<file path="src/rtl/nl2_dbank_scrub_sched.sv">
// Background ECC scrub scheduler and host/scrub arbiter for the dbank command port.
// Optional starvation guard: define NL2_SCRUB_STARVE_GUARD_EN to force scrub after STARVE_LIMIT denials.
module nl2_dbank_scrub_sched #(
    parameter int BNK_ADDR_SIZE = 20,
    parameter int CMD_W         = 64,
    parameter int LINE_ADR      = 6,
    parameter int INTERVAL_SIZE = 16,
    parameter int STARVE_LIMIT  = 15
) (
    input  logic                              dbank_clk,
    input  logic                              rst_a,
    input  logic                              init_done,
    input  logic                              scrub_enable,
    input  logic [INTERVAL_SIZE-1:0]          scrub_interval,
    input  logic [BNK_ADDR_SIZE-LINE_ADR-1:0] scrub_last_line,
    input  logic                              host_cmd_valid,
    input  logic [CMD_W-1:0]                  host_cmd_data,
    output logic                              host_cmd_accept,
    output logic                              bnk_cmd_valid,
    output logic [CMD_W-1:0]                  bnk_cmd_data,
    output logic                              bnk_cmd_scrub,
    input  logic                              bnk_cmd_accept,
    input  logic                              scrub_rsp_valid,
    input  logic                              scrub_rsp_sbe,
    input  logic                              scrub_rsp_dbe,
    output logic [15:0]                       sbe_cnt,
    output logic [15:0]                       dbe_cnt,
    output logic [BNK_ADDR_SIZE-LINE_ADR-1:0] dbe_line,
    output logic                              scrub_busy,
    output logic                              scrub_pass_done
);

    localparam int LINE_W = BNK_ADDR_SIZE - LINE_ADR;

    if (CMD_W < BNK_ADDR_SIZE || STARVE_LIMIT < 1) begin : g_param_check
        $error("nl2_dbank_scrub_sched: illegal parameter combination");
    end

    typedef enum logic [1:0] {S_IDLE, S_WAIT, S_REQ, S_RSP} state_t;

    state_t                   state_reg, state_next;
    logic [INTERVAL_SIZE-1:0] intv_cnt_reg, intv_cnt_next;
    logic [LINE_W-1:0]        line_reg, line_next;
    logic                     lock_valid_reg, lock_valid_next;
    logic                     lock_scrub_reg, lock_scrub_next;
    logic                     pass_done_reg, pass_done_next;
    logic [LINE_W-1:0]        dbe_line_reg, dbe_line_next;
    logic [15:0]              err_cnt_reg [2];
    logic [1:0]               err_inc;

    logic                     scrub_go;
    logic                     scrub_req;
    logic                     grant_scrub;
    logic                     scrub_hs;
    logic                     rsp_take;
    logic                     force_scrub;
    logic [CMD_W-1:0]         scrub_payload;

    assign scrub_go = scrub_enable & init_done;
    assign rsp_take = (state_reg == S_RSP) & scrub_rsp_valid;

`ifdef NL2_SCRUB_STARVE_GUARD_EN
    localparam int STARVE_W = $clog2(STARVE_LIMIT + 1);
    logic [STARVE_W-1:0] starve_cnt_reg, starve_cnt_next;

    assign force_scrub = (starve_cnt_reg >= STARVE_W'(STARVE_LIMIT));

    // Counts only cycles where a pending scrub lost to the host; saturates at the limit.
    always_comb begin
        starve_cnt_next = starve_cnt_reg;
        if (scrub_hs) begin
            starve_cnt_next = '0;
        end else if (scrub_req && bnk_cmd_valid && !grant_scrub && !force_scrub) begin
            starve_cnt_next = starve_cnt_reg + STARVE_W'(1);
        end
    end

    always_ff @(posedge dbank_clk) begin
        if (!rst_a) begin
            starve_cnt_reg <= '0;
        end else begin
            starve_cnt_reg <= starve_cnt_next;
        end
    end
`else
    assign force_scrub = 1'b0;
`endif

    // State register and datapath registers
    always_ff @(posedge dbank_clk) begin
        if (!rst_a) begin
            state_reg      <= S_IDLE;
            intv_cnt_reg   <= '0;
            line_reg       <= '0;
            lock_valid_reg <= 1'b0;
            lock_scrub_reg <= 1'b0;
            pass_done_reg  <= 1'b0;
            dbe_line_reg   <= '0;
        end else begin
            state_reg      <= state_next;
            intv_cnt_reg   <= intv_cnt_next;
            line_reg       <= line_next;
            lock_valid_reg <= lock_valid_next;
            lock_scrub_reg <= lock_scrub_next;
            pass_done_reg  <= pass_done_next;
            dbe_line_reg   <= dbe_line_next;
        end
    end

    // Next-state and datapath update
    always_comb begin
        state_next     = state_reg;
        intv_cnt_next  = intv_cnt_reg;
        line_next      = line_reg;
        pass_done_next = 1'b0;
        dbe_line_next  = dbe_line_reg;

        case (state_reg)
            S_IDLE: begin
                if (scrub_go) begin
                    state_next    = S_WAIT;
                    intv_cnt_next = scrub_interval;
                end
            end
            S_WAIT: begin
                if (!scrub_go) begin
                    state_next = S_IDLE;
                end else if (intv_cnt_reg == '0) begin
                    state_next = S_REQ;
                end else begin
                    intv_cnt_next = intv_cnt_reg - INTERVAL_SIZE'(1);
                end
            end
            S_REQ: begin
                // A scrub already locked onto the port must finish its handshake.
                if (scrub_hs) begin
                    state_next = S_RSP;
                end else if (!scrub_go && !(lock_valid_reg && lock_scrub_reg)) begin
                    state_next = S_IDLE;
                end
            end
            S_RSP: begin
                if (scrub_rsp_valid) begin
                    state_next    = scrub_go ? S_WAIT : S_IDLE;
                    intv_cnt_next = scrub_interval;
                end
            end
            default: state_next = S_IDLE;
        endcase

        if (rsp_take) begin
            if (line_reg >= scrub_last_line) begin
                line_next      = '0;
                pass_done_next = 1'b1;
            end else begin
                line_next = line_reg + LINE_W'(1);
            end
            if (scrub_rsp_dbe && err_cnt_reg[1] == 16'h0000) begin
                dbe_line_next = line_reg;
            end
        end

        if (bnk_cmd_valid && !bnk_cmd_accept) begin
            lock_valid_next = 1'b1;
            lock_scrub_next = grant_scrub;
        end else begin
            lock_valid_next = 1'b0;
            lock_scrub_next = 1'b0;
        end
    end

    // Output / arbitration logic
    always_comb begin
        scrub_req = (state_reg == S_REQ);
        if (lock_valid_reg) begin
            grant_scrub = lock_scrub_reg;
        end else begin
            grant_scrub = scrub_req & (~host_cmd_valid | force_scrub);
        end

        scrub_payload                      = '0;
        scrub_payload[BNK_ADDR_SIZE-1:0]   = {line_reg, {LINE_ADR{1'b0}}};

        bnk_cmd_valid   = grant_scrub | host_cmd_valid | lock_valid_reg;
        bnk_cmd_scrub   = grant_scrub;
        if (grant_scrub) begin
            bnk_cmd_data = scrub_payload;
        end else if (bnk_cmd_valid) begin
            bnk_cmd_data = host_cmd_data;
        end else begin
            bnk_cmd_data = '0;
        end
        host_cmd_accept = bnk_cmd_accept & bnk_cmd_valid & ~grant_scrub;
        scrub_hs        = bnk_cmd_accept & grant_scrub;
        scrub_busy      = (state_reg != S_IDLE);
    end

    // Index 0 counts corrected single-bit errors, index 1 double-bit errors; dbe dominates.
    assign err_inc[0] = rsp_take & scrub_rsp_sbe & ~scrub_rsp_dbe;
    assign err_inc[1] = rsp_take & scrub_rsp_dbe;

    genvar gi;
    generate
        for (gi = 0; gi < 2; gi++) begin : g_err_cnt
            always_ff @(posedge dbank_clk) begin
                if (!rst_a) begin
                    err_cnt_reg[gi] <= 16'h0000;
                end else if (err_inc[gi] && err_cnt_reg[gi] != 16'hFFFF) begin
                    err_cnt_reg[gi] <= err_cnt_reg[gi] + 16'h0001;
                end
            end
        end
    endgenerate

    assign sbe_cnt         = err_cnt_reg[0];
    assign dbe_cnt         = err_cnt_reg[1];
    assign dbe_line        = dbe_line_reg;
    assign scrub_pass_done = pass_done_reg;

endmodule

</file>
<file path="config.mk">
export PLATFORM = asap7
export DESIGN_NAME = nl2_dbank_scrub_sched
export DESIGN_NICKNAME = d
export VERILOG_FILES = /design/src/rtl/nl2_dbank_scrub_sched.sv
export SDC_FILE = /design/constraint.sdc
export NUM_CORES = 1
export LEC_CHECK = 0
export ABC_AREA = 1
export ABC_CLOCK_PERIOD_IN_PS = 560
export BUFFER_PORTS_ARGS = -buffer_cell BUFx3_ASAP7_75t_R
export CAP_MARGIN = 15
export CORE_UTILIZATION = 57
export CORNER = TC
export CTS_CLUSTER_DIAMETER = 8
export DETAILED_ROUTE_END_ITERATION = 8
export PLACE_DENSITY = 0.95
export SYNTH_ARGS = -nofsm -noshare
export SYNTH_HDL_FRONTEND = slang
export SYNTH_SLANG_ARGS = --single-unit
</file>
<file path="constraint.sdc">
# times in ps, capacitances in fF
create_clock -name dbank_clk -period 560 [get_ports dbank_clk]
set_input_delay 56 -clock dbank_clk [delete_from_list [all_inputs] [get_ports dbank_clk]]
set_output_delay 56 -clock dbank_clk [all_outputs]
set_load 5 [all_outputs]
</file>
-- Word level (Yosys, flattened, before mapping)
Memory sizes are Yosys's and may differ from the RTL's.
Cells that the tools add are included.
- bits in writable memories: 32
- input port bits: 103
- memories kept: 1
- register bits: 49
- reductions and logical operators: 19
- eq/ne operators: 11
- $add $sub $neg: 4
- $lt $le $gt $ge: 1
- bitwise logic cells: 16
- mux-type cells: 28
- memory list (name ; depth ; bits a word ; rd ports ; clocked after Yosys merged registers in ; write ports ; line ; text):
    err_cnt_reg ; 2 ; 16 ; 2 ; 0 ; 2 ; 48 ; logic [15:0] err_cnt_reg [2];
- operators by type and width (kind ; number):
    64-bit two-way mux ; 2
    16-bit two-way mux ; 6
    16-bit one-hot mux with 3 select lines ; 1
    16-bit by 1-bit adder with 16-bit output (second input constant) ; 2
    16-bit zero test ; 2
    16-bit != test (second input constant) ; 2
    16-bit by 1-bit subtractor with 16-bit output (second input constant) ; 1
    14-bit by 1-bit adder with 14-bit output (second input constant) ; 1
    14-bit >= comparator ; 1
    14-bit two-way mux ; 1
    2-bit two-way mux ; 6
    1-bit two-way mux ; 11
    1-bit AND ; 9
    2-bit != test (second input constant) ; 4
    2-bit one-hot mux with 4 select lines ; 1
    1-bit logical AND ; 6
    2-bit AND reduction ; 3
    5-bit AND reduction ; 1
    2-bit == test (second input constant) ; 2
    1-bit OR ; 4
    4-bit AND reduction ; 1
    1-bit zero test ; 3
    3-bit by 1-bit != test with 1-bit output (second input constant) ; 1
    3-bit != test (second input constant) ; 1
    other kinds (5) ; 7

-- Logic depth before layout (Yosys ltp)
Gate-level depths: netlist of the first run.
- word-level depth: 9
- depth in mapped cells: 11
- gate-level depth less buffers: 9

-- Worst setup path before layout of the first run
Ideal clock, no wire load.
- path type: reg-to-output
- from: register state_reg[0]
- to: output port bnk_cmd_data[12]
- stages on the path, launching flop included: 6
- setup slack: 254.2 ps
- required time: 504.0 ps
- buffers on the path: 1
- arrival: 249.8 ps
- path through: DFFHQNx1 -> INVx2 -> NOR2x1 -> AO21x1 -> BUFx2 -> AO32x1
- word-level cells in the longest chain between the ends: 7
- ends and longest elaborated chain (item ; line ; text):
    from (decl) ; 41 ; state_t state_reg, state_next;
    from (signal assigned) ; 100 ; state_reg <= state_next;
    2-bit == test (*) ; 174 ; scrub_req = (state_reg == S_REQ);
    1-bit AND (*) ; 178 ; grant_scrub = scrub_req & (~host_cmd_valid | force_scrub);
    1-bit two-way mux (*) ; 175 ; if (lock_valid_reg) begin
    named net bnk_cmd_scrub ; 21 ; output logic bnk_cmd_scrub,
    1-bit OR (2 in a row) ; 184 ; bnk_cmd_valid = grant_scrub | host_cmd_valid | lock_valid_reg;
    64-bit two-way mux ; 188 ; end else if (bnk_cmd_valid) begin
    64-bit two-way mux (*) ; 186 ; if (grant_scrub) begin
    to (decl) ; 20 ; output logic [CMD_W-1:0] bnk_cmd_data,
Mark *: on every way through the listed nets, which the timed path passes. The rest lies on a longest branch.

-- Worst setup path in the final report of the first run
- from: register lock_valid_reg
- to: output port bnk_cmd_data[0]
- word-level cells in the longest chain between the ends: 5
- ends and longest elaborated chain (item ; line ; text):
    from (decl) ; 44 ; logic lock_valid_reg, lock_valid_next;
    from (signal assigned) ; 103 ; lock_valid_reg <= lock_valid_next;
    1-bit two-way mux ; 175 ;
    1-bit OR (2 in a row) ; 184 ;
    64-bit two-way mux ; 188 ;
    64-bit two-way mux (*) ; 186 ;
Every way passes the cells marked *; elsewhere a longest branch is shown, timed or not.

==> qor.csv, run 1 <==
metric,value,unit
skew final,5.13,ps
Die H,14.3,um
async set-reset flop share out of synthesis,0,
setup bufs post-CTS,0,
worst hold path stage count,3,
Synth Flop Type,DFFHQNx1,
Syn-to-layout area delta,23.3,%
placed insts,1004,
synthesis-stage register bit count,81,
Critical Path RT,504,ps
share of post-route cells with drive strength above 1,0.397,
TritonCTS clock tree,built,
Setup TNS,0,ps
ratio of final minimum period to clock period,0.731,
"Setup violations, final",0,
Cell Rows,45,
Final #Nets,1028,
status,"finished, final reports clean",
Post-Syn Nets,838,
boundary pin count,218,
Yosys warnings,1,
number of flip-flops under the largest register name,32,
Worst-path clk slew,29,ps
crit end category,output port,
GRT Util Overall,0.108,
final cell count without fillers,1020,
Die Area,205,um2
Fmax,2440,MHz
first-pass GRT wire length,2.94,mm
share of the synthesized area in the top cell type,0.273,
# hold bufs at CTS,0,
worst-margin pin slew,240,ps
R2R cell count,8,
Max Slew Vio Count,0,
die width,14.3,um
via count,6685,
Clock Latency Late Sink,68,ps
ant diodes,0,
crit path DAT,353,ps
initial DRC count,132,
DRC,0,
library cells used by synthesis,38,
PwrDens,3900,nW/um2
gr ovfl total,0,
DP HPWL,1.46,mm
largest net degree at the start of global routing,66,
R2R Setup Slk,169,ps
DRT Pass-1 Iters,4,
synth top area cells,"DFFHQNx1 (27%), NAND2x1 (9.2%), NOR2x1 (8.3%)",
worst-path fanout max,65,
routed len/inst,1.79,um
Initial Utilization,0.581,
H-Tree Depth,3,
GR Layer Usage M2,0.228,
Slew headroom,0.249,
worst min path class,input pin to flip-flop,
Synth Cell Area,86.5,um2
"Hold Violations, Final",0,
post-route cell area,107,um2
unrepaired setup endpoints after global routing,false,
Antenna Nets Post-Route,0,
Final GP Congestion,0.574,
GRT busiest layer,M2,
Avg Inst Size Synth,0.118,um2
dpl cell area,104,um2
Clock Sink Count,81,
M3 Usage GRT,0.205,
Setup crit start kind,flip-flop,
clock tree buffer depth,2,
Lkg Pwr,103,nW
number of global-route vias before repair,6361,
Core ar.,149,um2
post-cts resize count,0,
synthesized instance count,735,
grt M4 use,0.0446,
register area share after synthesis,0.273,
clk root buf,BUFx4,
Vias/cell,6.55,
"area leader, netlist",DFFHQNx1,
final worst path period need,409,ps
Port Buffer Count,217,
total CTS buffers,9,
total wire length,1.83,mm
max cap viols,0,
maximum VDD drop,0.00133,V
Crit Path Class,flip-flop to output port,
[final cells by class]
| class | count | area [um2] |
|---|---|---|
| Multi-Input combinational cell | 509 | 54.0 |
| Fill cell | 740 | 42.3 |
| Tap cell | 90 | 2.62 |
| Timing Repair Buffer | 219 | 19.2 |
| Sequential cell | 81 | 23.6 |
| Clock buffer | 11 | 1.47 |
| Inverter | 105 | 4.78 |
| Clock inverter | 5 | 0.933 |
[metrics by stage]
step / hold slack [ps] / total power [W] / util / setup WS [ps]
detailed placement: 55.1 / 0.000299 / 0.700 / 177
floorplan: 52.7 / 0.000265 / - / 254
global route: 13.8 / 0.000426 / 0.716 / 143
global placement: 54.8 / 0.000298 / 0.700 / 185
finish: 13.7 / 0.000416 / 0.716 / 151
CTS: 13.5 / 0.000417 / 0.716 / 161
[where the power goes]
group	internal [W]	switching, W	leakage (nW)
Clock	0.0000557	0.0000685	2.55
Combinational	0.0000526	0.0000619	82.9
Sequential	0.000173	0.00000340	17.8
Total	0.000282	0.000134	103
[cell usage after synthesis, types with 12 or more instances]
library cell,number
AO21x1,24
NAND3x1,12
OA21x2,22
XOR2x2,38
AND2x2,29
INVx1,95
AO32x1,15
OAI21x1,47
DFFHQNx1,81
AOI21x1,37
AND3x1,64
NAND2x1,91
BUFx2,27
NOR2x1,82
[logic make-up (layout without fill, tap and decap cells)]
group / count (synthesis) / in the layout / share of synthesized area
DFF: 81 / 81 / 0.273
buffers and inverters: 145 / 340 / 0.102
xor gates and xnor gates: 42 / 42 / 0.0779
AOI/OAI and AO/OA: 148 / 148 / 0.189
adders and majority gates: 1 / 1 / 0.00152
and+or+nand+nor: 318 / 318 / 0.357
[final timing paths]
check                                                      from                              end
worst min-delay path                             bnk_cmd_accept        lock_valid_reg$_SDFF_PN0_
worst max-delay path                  lock_valid_reg$_SDFF_PN0_                  bnk_cmd_data[0]
worst max register to register        state_reg[0]$_SDFFE_PN0P_  err_cnt_reg[1][5]$_SDFFCE_PN0P_
worst min register to register  err_cnt_reg[0][5]$_SDFFCE_PN0P_  err_cnt_reg[0][5]$_SDFFCE_PN0P_
[cell usage in the layout, fill, tap and decap left out, types with 3 or more instances in the layout]
master / netlist / layout
INVx2: 9 / 11
OAI21x1: 47 / 47
NAND2x1: 91 / 91
NOR3x1: 4 / 4
DFFHQNx1: 81 / 81
XOR2x2: 38 / 38
AND3x1: 64 / 64
NAND2x2: 8 / 8
INVx3: 1 / 3
XNOR2x2: 4 / 4
AO32x1: 15 / 15
AND2x2: 29 / 29
BUFx4: 0 / 9
NOR2x2: 8 / 8
INVx1: 95 / 93
OA21x2: 22 / 22
AOI21x1: 37 / 37
BUFx3: 1 / 219
NOR2x1: 82 / 82
AO21x1: 24 / 24
NAND3x1: 12 / 12
AND4x1: 4 / 4
[critical path: stages, from the launching register on]
cell and delay (ps):
DFFHQNx1 60, INVx1 15, NOR2x1 19, INVx2 79
AND3x1 54, BUFx3 25
[per-layer routing]
layer,wire length [um],vias to the layer above
M1,-,2728
M2,649,3358
M3,824,440
M4,209,151
M5,142,4
M6,0,4
M7,0,-
Power figures use the tool's default switching activity.
==> inputs of run 2 (changes only) <==
==> config.mk (replaced) <==
export PLATFORM = asap7
export DESIGN_NAME = nl2_dbank_scrub_sched
export DESIGN_NICKNAME = d
export VERILOG_FILES = /design/src/rtl/nl2_dbank_scrub_sched.sv
export SDC_FILE = /design/constraint.sdc
export NUM_CORES = 1
export LEC_CHECK = 0
export ABC_AREA = 0
export ABC_CLOCK_PERIOD_IN_PS = 350
export BUFFER_PORTS_ARGS = -buffer_cell BUFx3_ASAP7_75t_R
export CAP_MARGIN = 15
export CORE_UTILIZATION = 46
export CORNER = TC
export CTS_CLUSTER_DIAMETER = 8
export DETAILED_ROUTE_END_ITERATION = 8
export PLACE_DENSITY = 0.86
export SYNTH_ARGS = -nofsm -noshare
export SYNTH_HDL_FRONTEND = slang
export SYNTH_SLANG_ARGS = --single-unit
==> constraint.sdc (replaced) <==
# times in ps, capacitances in fF
create_clock -name dbank_clk -period 350 [get_ports dbank_clk]
set_input_delay 35 -clock dbank_clk [delete_from_list [all_inputs] [get_ports dbank_clk]]
set_output_delay 35 -clock dbank_clk [all_outputs]
set_load 5 [all_outputs]
==> run 2 against run 1 <==
Effect of this change:
- count of clock-buffer cells in the layout rose by 4
- routed wire length rose by 4.9%
- clock skew fell by 0.65 ps
- total power rose by 61%
- non-clock buffer count rose by 25
- global-route usage fell by 0.52 points
- critical path depth did not move
- critical path type unchanged
==> qor.csv, run 2 <==
metric,value,unit
CP max stage delay,76,ps
synthesized instance count,632,
Synth top cells by count,"INVx1 (84), AND2x2 (82), DFFHQNx1 (81), AO21x1 (77), BUFx2 (33)",
Final GP Congestion,0.575,
maximum VDD drop,0.00313,V
synth top area cells,"DFFHQNx1 (32%), AND2x2 (9.8%), AO21x1 (9.2%)",
first-pass GRT wire length,2.86,mm
Synth Flop Type,DFFHQNx1,
worst-path fanout max,9,
Initial Utilization,0.470,
fill cell count,817,
via count,6681,
gr ovfl total,0,
worst min path class,input pin to flip-flop,
share of post-route cells with drive strength above 1,0.487,
Die H,14.6,um
Setup TNS,0,ps
crit path DAT,302,ps
Syn-to-layout area delta,32.3,%
die width,14.6,um
final worst path period need,337,ps
TritonCTS clock tree,built,
Antenna Nets Post-Route,0,
total wire length,1.92,mm
number of global-route vias before repair,5978,
PwrDens,6880,nW/um2
Final WS setup,13.1,ps
routed len/inst,2.02,um
Max Slew Vio Count,0,
Slew headroom,0.626,
R2R cell count,5,
unrepaired setup endpoints after global routing,false,
Avg Inst Size Synth,0.116,um2
DP HPWL,1.52,mm
FF-to-FF End,dbe_line[0]$_SDFFE_PN0P_,
skew final,4.48,ps
Vias/cell,7.04,
Slowest cell on crit path,DFFHQNx2,
Yosys warnings,1,
share of the synthesized area in the top cell type,0.322,
"Setup violations, final",0,
clock tree buffer depth,2,
ant diodes,0,
DRC,0,
"area leader, netlist",DFFHQNx1,
initial DRC count,178,
Core ar.,156,um2
Lkg Pwr,101,nW
"Hold Violations, Final",0,
worst hold path stage count,4,
max cap viols,0,
R2R Setup Slk,28,ps
DRT Pass-1 Iters,4,
Setup crit start,state_reg[0]$_SDFFE_PN0P_,
Cell Rows,46,
Final #Nets,955,
GRT Util Overall,0.103,
H-Tree Depth,3,
pre-CTS WS,8.86,ps
largest net degree at the start of global routing,66,
Die Area,214,um2
clk root buf,BUFx4,
crit-path cells,INVx1 > NOR2x1 > AO21x2 > AO22x1 > BUFx3,
Clock Latency Late Sink,65,ps
Post-Syn Nets,735,
Synth Cell Area,73.4,um2
status,"finished, final reports clean",
Setup crit start kind,flip-flop,
worst-margin pin slew,120,ps
Critical Path RT,315,ps
top-count cell post-synth,INVx1,
Fmax,2970,MHz
number of flip-flops under the largest register name,32,
most frequent cells in the layout,"BUFx3 (241), INVx1 (84), AND2x2 (82), DFFHQNx1 (80), AO21x1 (76)",
register area share after synthesis,0.322,
Clock Sink Count,81,
Crit Path Class,flip-flop to output port,
"commonest non-fill, non-tap cell in the layout",BUFx3,
critical register-to-register path startpoint,state_reg[0]$_SDFFE_PN0P_,
crit end category,output port,
synthesis-stage register bit count,81,
ratio of final minimum period to clock period,0.963,
Port Buffer Count,217,
Worst-path clk slew,26,ps
total CTS buffers,9,
boundary pin count,218,
library cells used by synthesis,37,
crit path to,bnk_cmd_data[7],
async set-reset flop share out of synthesis,0,
run 2: cell count changes after synthesis, moves of 12 or more:
cell,change
AO21x1,+53
AND3x1,-32
OAI21x1,-29
OR2x2,+13
NAND3x1,-12
OR3x1,+22
OA211x2,+18
NAND2x1,-70
AND2x2,+53
AO22x1,+15
NOR2x1,-66
AND4x1,+15
XOR2x2,-38
AOI21x1,-27
run 2: report_power, final:
| part | internal [W] | switching, W |
|---|---|---|
| registers | 0.000278 | 0.00000492 |
| clock network | 0.000120 | 0.0000953 |
| logic | 0.0000851 | 0.0000851 |
| total | 0.000483 | 0.000185 |
run 2: critical path: cells and delay by family, from the launching register on:
family / cells / cell delay (ps)
AND/OR/NAND/NOR: 1 / 29
buffers and inverters: 2 / 56
flip-flops: 1 / 76
AO/OA/AOI/OAI: 2 / 75
run 2: area by class of cell:
type	count	area, um2	share of cell area
repair buffers	244	21.4	0.220
well taps	92	2.68	0.0276
flip-flops and latches	81	23.6	0.243
clock buffers	15	2.16	0.0222
inverters	84	3.67	0.0378
clock inverters	1	0.102	0.00105
multi-input cells	432	43.6	0.448
run 2: routing by layer:
metal	global-route usage	up-vias	routed length [um]
M7	0	-	0
M4	0.0350	102	275
M6	0	0	0
M2	0.231	3424	668
M3	0.198	519	870
M5	0.0409	2	101
M1	-	2634	-
run 2: what timing repair did:
action,CTS,global route
hold buffers,2,0
gates resized for setup,2,2
cloned,0,1
setup buffers,0,2
setup endpoints to repair,14,28
pin swaps,0,1
hold endpoints to repair,2,0
run 2: how the worst min path moves through the flow:
stage / start / to / slack (ps)
after global placement: intv_cnt_reg[6]$_SDFFE_PN0P_ / intv_cnt_reg[6]$_SDFFE_PN0P_ / 57
after floorplan: bnk_cmd_accept / lock_valid_reg$_SDFF_PN0_ / 43
final: scrub_interval[12] / intv_cnt_reg[12]$_SDFFE_PN0P_ / 7
after detailed placement: intv_cnt_reg[6]$_SDFFE_PN0P_ / intv_cnt_reg[6]$_SDFFE_PN0P_ / 56
after global routing: scrub_interval[12] / intv_cnt_reg[12]$_SDFFE_PN0P_ / 4
after CTS: scrub_interval[12] / intv_cnt_reg[12]$_SDFFE_PN0P_ / 5
run 2: logic make-up (layout without fill, tap and decap cells):
| group | after synthesis | in the layout | synth area share |
|---|---|---|---|
| AO/OA/AOI/OAI | 186 | 187 | 0.273 |
| XOR/XNOR | 11 | 11 | 0.0244 |
| adder cells (fa/ha/maj) | 1 | 1 | 0.00179 |
| buffers and inverters | 120 | 344 | 0.0876 |
| flip-flops | 81 | 81 | 0.322 |
| AND/OR/NAND/NOR | 233 | 233 | 0.292 |
run 2: per-stage QoR:
| step | std cells | util | power [W] | hold slack [ps] | instance area (um2) |
|---|---|---|---|---|---|
| final | 949 | 0.622 | 0.000669 | 7.25 | 97.2 |
| after global routing | 949 | 0.622 | 0.000685 | 3.95 | 97.2 |
| after CTS | 946 | 0.620 | 0.000670 | 4.78 | 96.9 |
| after detailed placement | 928 | 0.604 | 0.000464 | 56.4 | 94.4 |
| after global placement | 928 | 0.604 | 0.000463 | 56.6 | 94.4 |
| after floorplan | 632 | - | 0.000402 | 42.7 | 73.4 |
